**config.mk**
```make
export PLATFORM = ihp-sg13g2
export DESIGN_NAME = lsu_mem_port_flat
export DESIGN_NICKNAME = d
export VERILOG_FILES = /design/src/rtl/lsu_mem_port_if.sv /design/src/rtl/lsu_mem_port.sv /design/src/flat_wrapper.sv
export SDC_FILE = /design/constraint.sdc
export NUM_CORES = 1
export LEC_CHECK = 0
export BUFFER_PORTS_ARGS = -buffer_cell sg13g2_buf_4
export CAP_MARGIN = 40
export CORE_MARGIN = 20
export CORE_UTILIZATION = 61
export CTS_BUF_LIST = sg13g2_buf_16
export CTS_CLUSTER_DIAMETER = 40
export DETAILED_ROUTE_END_ITERATION = 10
export HOLD_SLACK_MARGIN = 0.15
export PLACE_DENSITY = 0.89
export REMOVE_ABC_BUFFERS = 1
export SETUP_SLACK_MARGIN = 0.05
export SLEW_MARGIN = 20
export SYNTH_ARGS = -nofsm -noshare
export SYNTH_HDL_FRONTEND = slang
export SYNTH_SLANG_ARGS = --single-unit
```
**constraint.sdc**
```tcl
create_clock -name clk -period 3.8 [get_ports clk]
set_clock_uncertainty 0.15 [all_clocks]
set_input_delay 0.38 -clock clk [delete_from_list [all_inputs] [get_ports clk]]
set_output_delay 0.38 -clock clk [all_outputs]
set_load 0.05 [all_outputs]
```
**src/rtl/lsu_mem_port_if.sv**
```systemverilog
// Load/store bus bundle: CPU request/response handshake plus the word-aligned
// data-memory port with byte-lane write enables.
interface lsu_mem_port_if #(
  parameter int ADDR_W = 32
);
  logic              req_valid;
  logic              req_ready;
  logic              req_we;
  logic [1:0]        req_size;
  logic              req_unsigned;
  logic [ADDR_W-1:0] req_addr;
  logic [31:0]       req_wdata;
  logic              rsp_valid;
  logic [31:0]       rsp_rdata;
  logic              rsp_split;
  logic [ADDR_W-1:0] daddr;
  logic [31:0]       dwdata;
  logic [3:0]        we;
  logic [31:0]       drdata;

  modport slave (
    input  req_valid, req_we, req_size, req_unsigned, req_addr, req_wdata, drdata,
    output req_ready, rsp_valid, rsp_rdata, rsp_split, daddr, dwdata, we
  );

  modport master (
    output req_valid, req_we, req_size, req_unsigned, req_addr, req_wdata, drdata,
    input  req_ready, rsp_valid, rsp_rdata, rsp_split, daddr, dwdata, we
  );
endinterface

```
**src/rtl/lsu_mem_port.sv**
```systemverilog
// Load/store initiator: splits word-straddling accesses into two aligned
// memory cycles, merges the halves and sign/zero-extends load data.
module lsu_mem_port #(
  parameter int ADDR_W = 32
) (
  input  logic           clk,
  input  logic           rst_n,
  lsu_mem_port_if.slave  bus
);
  localparam logic [1:0] IDLE = 2'd0;
  localparam logic [1:0] ACC0 = 2'd1;
  localparam logic [1:0] ACC1 = 2'd2;
  localparam logic [1:0] RESP = 2'd3;

  logic [1:0]        state_q, state_d;
  logic              rsp_split_q, rsp_split_d;
  logic [31:0]       rsp_rdata_q, rsp_rdata_d;
  logic              store_q, store_d;
  logic [1:0]        size_q, size_d;
  logic              uns_q, uns_d;
  logic [ADDR_W-1:0] addr_q, addr_d;
  logic [31:0]       wdata_q, wdata_d;
  logic [31:0]       lo_q, lo_d;

  logic [1:0]        ofs;
  logic [ADDR_W-1:0] base;
  logic [7:0]        mask;
  logic              split;

  function automatic logic [7:0] lane_mask(input logic [1:0] sz, input logic [1:0] o);
    logic [7:0] m;
    case (sz)
      2'b00:   m = 8'h01;
      2'b01:   m = 8'h03;
      default: m = 8'h0F;
    endcase
    return m << o;
  endfunction

  // pair is {hi, lo}; shift the addressed byte down to lane 0, then extend
  function automatic logic [31:0] extend_load(input logic [63:0] pair, input logic [1:0] o,
                                              input logic [1:0] sz, input logic uns);
    logic [31:0] v;
    v = 32'(pair >> {o, 3'b000});
    case (sz)
      2'b00:   return {{24{~uns & v[7]}}, v[7:0]};
      2'b01:   return {{16{~uns & v[15]}}, v[15:0]};
      default: return v;
    endcase
  endfunction

  assign ofs   = addr_q[1:0];
  assign base  = {addr_q[ADDR_W-1:2], 2'b00};
  assign mask  = lane_mask(size_q, ofs);
  assign split = |mask[7:4];

  always_comb begin
    state_d     = state_q;
    rsp_split_d = rsp_split_q;
    rsp_rdata_d = rsp_rdata_q;
    store_d     = store_q;
    size_d      = size_q;
    uns_d       = uns_q;
    addr_d      = addr_q;
    wdata_d     = wdata_q;
    lo_d        = lo_q;
    case (state_q)
      IDLE: begin
        if (bus.req_valid) begin
          store_d = bus.req_we;
          size_d  = bus.req_size;
          uns_d   = bus.req_unsigned;
          addr_d  = bus.req_addr;
          wdata_d = bus.req_wdata;
          state_d = ACC0;
        end
      end
      ACC0: begin
        lo_d = bus.drdata;
        if (split) begin
          state_d = ACC1;
        end else begin
          state_d     = RESP;
          rsp_split_d = 1'b0;
          rsp_rdata_d = store_q ? 32'h0 : extend_load({32'h0, bus.drdata}, ofs, size_q, uns_q);
        end
      end
      ACC1: begin
        state_d     = RESP;
        rsp_split_d = 1'b1;
        rsp_rdata_d = store_q ? 32'h0 : extend_load({bus.drdata, lo_q}, ofs, size_q, uns_q);
      end
      default: state_d = IDLE;
    endcase
  end

  // Memory port decoded from state and latched request only; write enables are
  // gated by reset so a write pending at the reset edge is never committed.
  always_comb begin
    bus.daddr  = '0;
    bus.dwdata = '0;
    bus.we     = '0;
    case (state_q)
      ACC0: begin
        bus.daddr  = base;
        bus.dwdata = wdata_q << {ofs, 3'b000};
        if (store_q && rst_n) bus.we = mask[3:0];
      end
      ACC1: begin
        bus.daddr  = base + ADDR_W'(4);
        bus.dwdata = wdata_q >> (6'd32 - {1'b0, ofs, 3'b000});
        if (store_q && rst_n) bus.we = mask[7:4];
      end
      default: ;
    endcase
  end

  assign bus.req_ready = (state_q == IDLE);
  assign bus.rsp_valid = (state_q == RESP);
  assign bus.rsp_rdata = rsp_rdata_q;
  assign bus.rsp_split = rsp_split_q;

  always_ff @(posedge clk) begin
    if (!rst_n) begin
      state_q     <= IDLE;
      rsp_split_q <= 1'b0;
      rsp_rdata_q <= 32'h0;
    end else begin
      state_q     <= state_d;
      rsp_split_q <= rsp_split_d;
      rsp_rdata_q <= rsp_rdata_d;
    end
  end

  always_ff @(posedge clk) begin
    store_q <= store_d;
    size_q  <= size_d;
    uns_q   <= uns_d;
    addr_q  <= addr_d;
    wdata_q <= wdata_d;
    lo_q    <= lo_d;
  end
endmodule

```
**src/flat_wrapper.sv**
```systemverilog
// flat-port wrapper written by rule: the top's interface ports become plain ports
module lsu_mem_port_flat 
#(
  parameter int ADDR_W = 32
)
  (clk, rst_n, bus_req_valid, bus_req_we, bus_req_size, bus_req_unsigned, bus_req_addr, bus_req_wdata, bus_drdata, bus_req_ready, bus_rsp_valid, bus_rsp_rdata, bus_rsp_split, bus_daddr, bus_dwdata, bus_we);
  lsu_mem_port_if #(.ADDR_W(ADDR_W)) bus_i ();
  input  logic clk;
  input  logic rst_n;
  input wire logic [$bits(bus_i.req_valid)-1:0] bus_req_valid;
  input wire logic [$bits(bus_i.req_we)-1:0] bus_req_we;
  input wire logic [$bits(bus_i.req_size)-1:0] bus_req_size;
  input wire logic [$bits(bus_i.req_unsigned)-1:0] bus_req_unsigned;
  input wire logic [$bits(bus_i.req_addr)-1:0] bus_req_addr;
  input wire logic [$bits(bus_i.req_wdata)-1:0] bus_req_wdata;
  input wire logic [$bits(bus_i.drdata)-1:0] bus_drdata;
  output wire logic [$bits(bus_i.req_ready)-1:0] bus_req_ready;
  output wire logic [$bits(bus_i.rsp_valid)-1:0] bus_rsp_valid;
  output wire logic [$bits(bus_i.rsp_rdata)-1:0] bus_rsp_rdata;
  output wire logic [$bits(bus_i.rsp_split)-1:0] bus_rsp_split;
  output wire logic [$bits(bus_i.daddr)-1:0] bus_daddr;
  output wire logic [$bits(bus_i.dwdata)-1:0] bus_dwdata;
  output wire logic [$bits(bus_i.we)-1:0] bus_we;
  assign bus_i.req_valid = bus_req_valid;
  assign bus_i.req_we = bus_req_we;
  assign bus_i.req_size = bus_req_size;
  assign bus_i.req_unsigned = bus_req_unsigned;
  assign bus_i.req_addr = bus_req_addr;
  assign bus_i.req_wdata = bus_req_wdata;
  assign bus_i.drdata = bus_drdata;
  assign bus_req_ready = bus_i.req_ready;
  assign bus_rsp_valid = bus_i.rsp_valid;
  assign bus_rsp_rdata = bus_i.rsp_rdata;
  assign bus_rsp_split = bus_i.rsp_split;
  assign bus_daddr = bus_i.daddr;
  assign bus_dwdata = bus_i.dwdata;
  assign bus_we = bus_i.we;
  lsu_mem_port #(.ADDR_W(ADDR_W)) u_core (.clk(clk), .rst_n(rst_n), .bus(bus_i));
endmodule
```
==> impl_results.md <==
- Total wire length: 56.24 mm
- Worst-path clk slew: 0.02 ns
- Core Area: 24700 sq um
- Area contributors post-synth: dfrbpq_1 42%, mux2_1 21%, o21ai_1 3.7%, nor2_1 3.6%, nand2_1 3.0%
- Crit Path Max Fanout: 8
- CTS tree: done
- Antenna viol nets, final: 0
- Root Driver: buf_16
- Most common cell type on the critical path: nand4_1
- Fill cells: 448
- Initial Util: 63.03%
- TAP cells: 0
- Syn avg cell area: 17.59 sq um
- Cell taking the most area after synthesis: dfrbpq_1
- Pre-Repair DR Iteration Count: 5
- GRT Max-Usage Layer: Metal2
- Post-route setup TNS: 0 ns
- Largest net degree at the start of global routing: 17
- Crit end category: output pin
- Max stage delay on crit path: 0.47 ns
- DR vias: 10120
- Max-fanout violation count: 1
- Total inserted antenna cells: 0
- Worst-margin pin slew: 0.4694 ns
- GRT Metal3 Usage: 23.18%
- Share of layout cells above drive strength 1: 18.74%
- Grt ovf: 0
- Die X: 199.7 um
- Initial DRC Count: 1446
- Fin. max-slew vios: 0
- Area grow syn2layout: 48.92%
- CP max-delay cell: nor4_2
- Grt Metal2 use: 48.33%
- Fmax: 0.3482 GHz
- # IOs: 206
- Max_cap viols: 0
- Final Util: 93.86%
- Worst-skew pair later-pin latency: 0.29 ns
- Area of the multi-input gates: 8012 sq um
- Crit Path Class: reg2out
- Vias per inst: 7.321
- Crit path launch type: flip-flop
- Clk sinks: 135
- Initial antenna violation count: 0
- Cells after Synth: 885
- Final GP Congestion: 0.5959
- PortBufs: 203
- CP arrival: 2.34 ns
- RSZ-0062 raised after global routing: false
- Cts repair resizes: 0
- Metal4 Track Usage GR: 5.176%
- Yosys top cell area share: 42.49%
- Leak: 396.7 nW
- Die area: 39900 sq um
- Num rows: 41
- Failing checks: max-fanout violations
- Drt wl/cell: 40.69 um
- HP Class: in2reg
- Placed wire-length estimate: 30.19 mm
- Yosys warning count: 1
- Pwr dens: 463.0 nW/um^2
- Worst endpoint required time: 3.27 ns
- Peak supply drop: 8.215 mV
- Count leader, synth: mux2_1
- Final hold violation count: 0
- CTS Buf Count: 49
- Fin crit share: 75.57%
- Run status: complete, but fails checks
- Most common library cells after synthesis: 182 x mux2_1, 135 x dfrbpq_1, 77 x nor2_1
- CP cell instances: nand4_1 -> nor4_2 -> buf_1 -> nand4_1 -> or3_1 -> a21oi_2 -> buf_4
- Synth Flop Type: dfrbpq_1
- Library cells used by synthesis: 35
- Post-layout nets: 1480
- Mapped cell area: 15570 sq um
- Hold slack: 0.1604 ns
- GRT Util Overall: 18.31%
- # setup viols final: 0
- Clock H-tree levels: 5
- First-pass GRT wire length: 80.02 mm
- DRC violations left: 0
- #FFs+latches synth: 135
- Sequential area share after synthesis: 42.49%
- Slew margin rel.: 81.28%
- Vias in the first global route: 9605
- Die height: 199.7 um
- Sequential Area: 6613 sq um
- CTS max path bufs: 3
- Tmin final: 2.872 ns
[cell families after synthesis]
kind of cell / share of synthesized area [%]
other cells: 0.09326
mux: 23.79
flops: 42.49
xor+xnor: 2.238
simple gates: 14.43
compound gates: 11.01
buf+inv: 5.945
[cells in the final DEF, fill, tap and decap left out]
| cell type | synthesis | final |
|---|---|---|
| buf_4 | 6 | 203 |
| mux2_1 | 182 | 182 |
| dfrbpq_1 | 135 | 135 |
| tiehi | 1 | 135 |
| dlygate4sd3_1 | 0 | 97 |
| buf_1 | 49 | 87 |
| nor2_1 | 77 | 77 |
| nand2_1 | 64 | 64 |
| o21ai_1 | 63 | 63 |
| buf_16 | 1 | 49 |
| nand3_1 | 35 | 35 |
| a22oi_1 | 33 | 33 |
| inv_1 | 24 | 31 |
| a221oi_1 | 25 | 25 |
| nand2b_1 | 20 | 20 |
| a21oi_1 | 18 | 18 |
| a21o_1 | 18 | 18 |
| xor2_1 | 17 | 17 |
| or2_1 | 15 | 15 |
| nor3_1 | 14 | 14 |
| nand4_1 | 12 | 12 |
| nor2b_1 | 10 | 10 |
| mux4_1 | 10 | 10 |
| xnor2_1 | 7 | 7 |
| and2_1 | 6 | 6 |
| or3_1 | 6 | 6 |
| nand3b_1 | 3 | 3 |
| nor4_2 | 2 | 2 |
| a21oi_2 | 2 | 2 |
| tielo | 1 | 2 |
| inv_2 | 1 | 1 |
| nor3_2 | 1 | 1 |
| nor4_1 | 1 | 1 |
| mux2_2 | 1 | 1 |
[area by class of cell]
cell class	count	area share, %
multi-input combinational	642	34.56
clock buffer	49	9.588
tie	137	4.289
sequential	135	28.53
timing repair buffer	387	22.27
clock inverter	7	0.1644
inverter	25	0.5949
[worst paths after layout]
check / start / end / slack (ns) / depth (start not counted)
min reg2reg: u_core.bus.rsp_rdata[18]$_SDFFE_PN0P_ / u_core.bus.rsp_rdata[18]$_SDFFE_PN0P_ / 0.16 / 1
max: u_core.addr_q[2]$_DFFE_PP_ / bus_daddr[28] / 0.93 / 7
min: bus_drdata[26] / u_core.lo_q[26]$_DFFE_PP_ / 0.16 / 2
max reg2reg: u_core.addr_q[1]$_DFFE_PP_ / u_core.bus.rsp_rdata[20]$_SDFFE_PN0P_ / 1.38 / 10
[sequential cells by signal, indices dropped and copies added (netlist names)]
name / count
u_core.uns_q: 1
u_core.store_q: 1
u_core.wdata_q: 32
u_core.bus.rsp_split: 1
u_core.size_q: 2
u_core.addr_q: 32
u_core.bus.rsp_rdata: 32
u_core.state_q: 2
u_core.lo_q: 32
[worst max-delay path, delay by kind of cell (launching register included)]
family	cells	cell delay, ns
flops	1	0.28
compound gates	1	0.08
simple gates	4	1.26
buf+inv	2	0.43
[routing by layer]
metal | up-vias | wire length [um]
Metal2 | 4826 | 26230
Metal5 | - | 278
Metal1 | 4119 | -
Metal4 | 31 | 9392
Metal3 | 1142 | 20340
[metrics by stage]
| stage | power, mW | cell area (sq um) | worst slack [ns] | cells |
|---|---|---|---|---|
| floorplan | 6.345 | 15760 | 0.3411 | 939 |
| global placement | 7.448 | 19340 | 1.648 | 1229 |
| detailed placement | 7.566 | 19340 | 1.585 | 1229 |
| CTS | 10.26 | 23120 | 1.198 | 1378 |
| global route | 11.04 | 23180 | 0.7322 | 1382 |
| finish | 10.73 | 23180 | 0.9285 | 1382 |
[power breakdown]
group,internal [mW],total (mW),switching (mW)
combinational,1.99,4.83,2.83
sequential,2.82,3.31,0.490
clock,1.87,2.60,0.726
total,6.68,10.7,4.05
[timing repair]
| action | in CTS | in global routing |
|---|---|---|
| hold buffers | 93 | 4 |
| setup buffers | 0 | 0 |
| hold endpoints to repair | 93 | 4 |
Note: power is estimated with default switching activity, not from simulation.
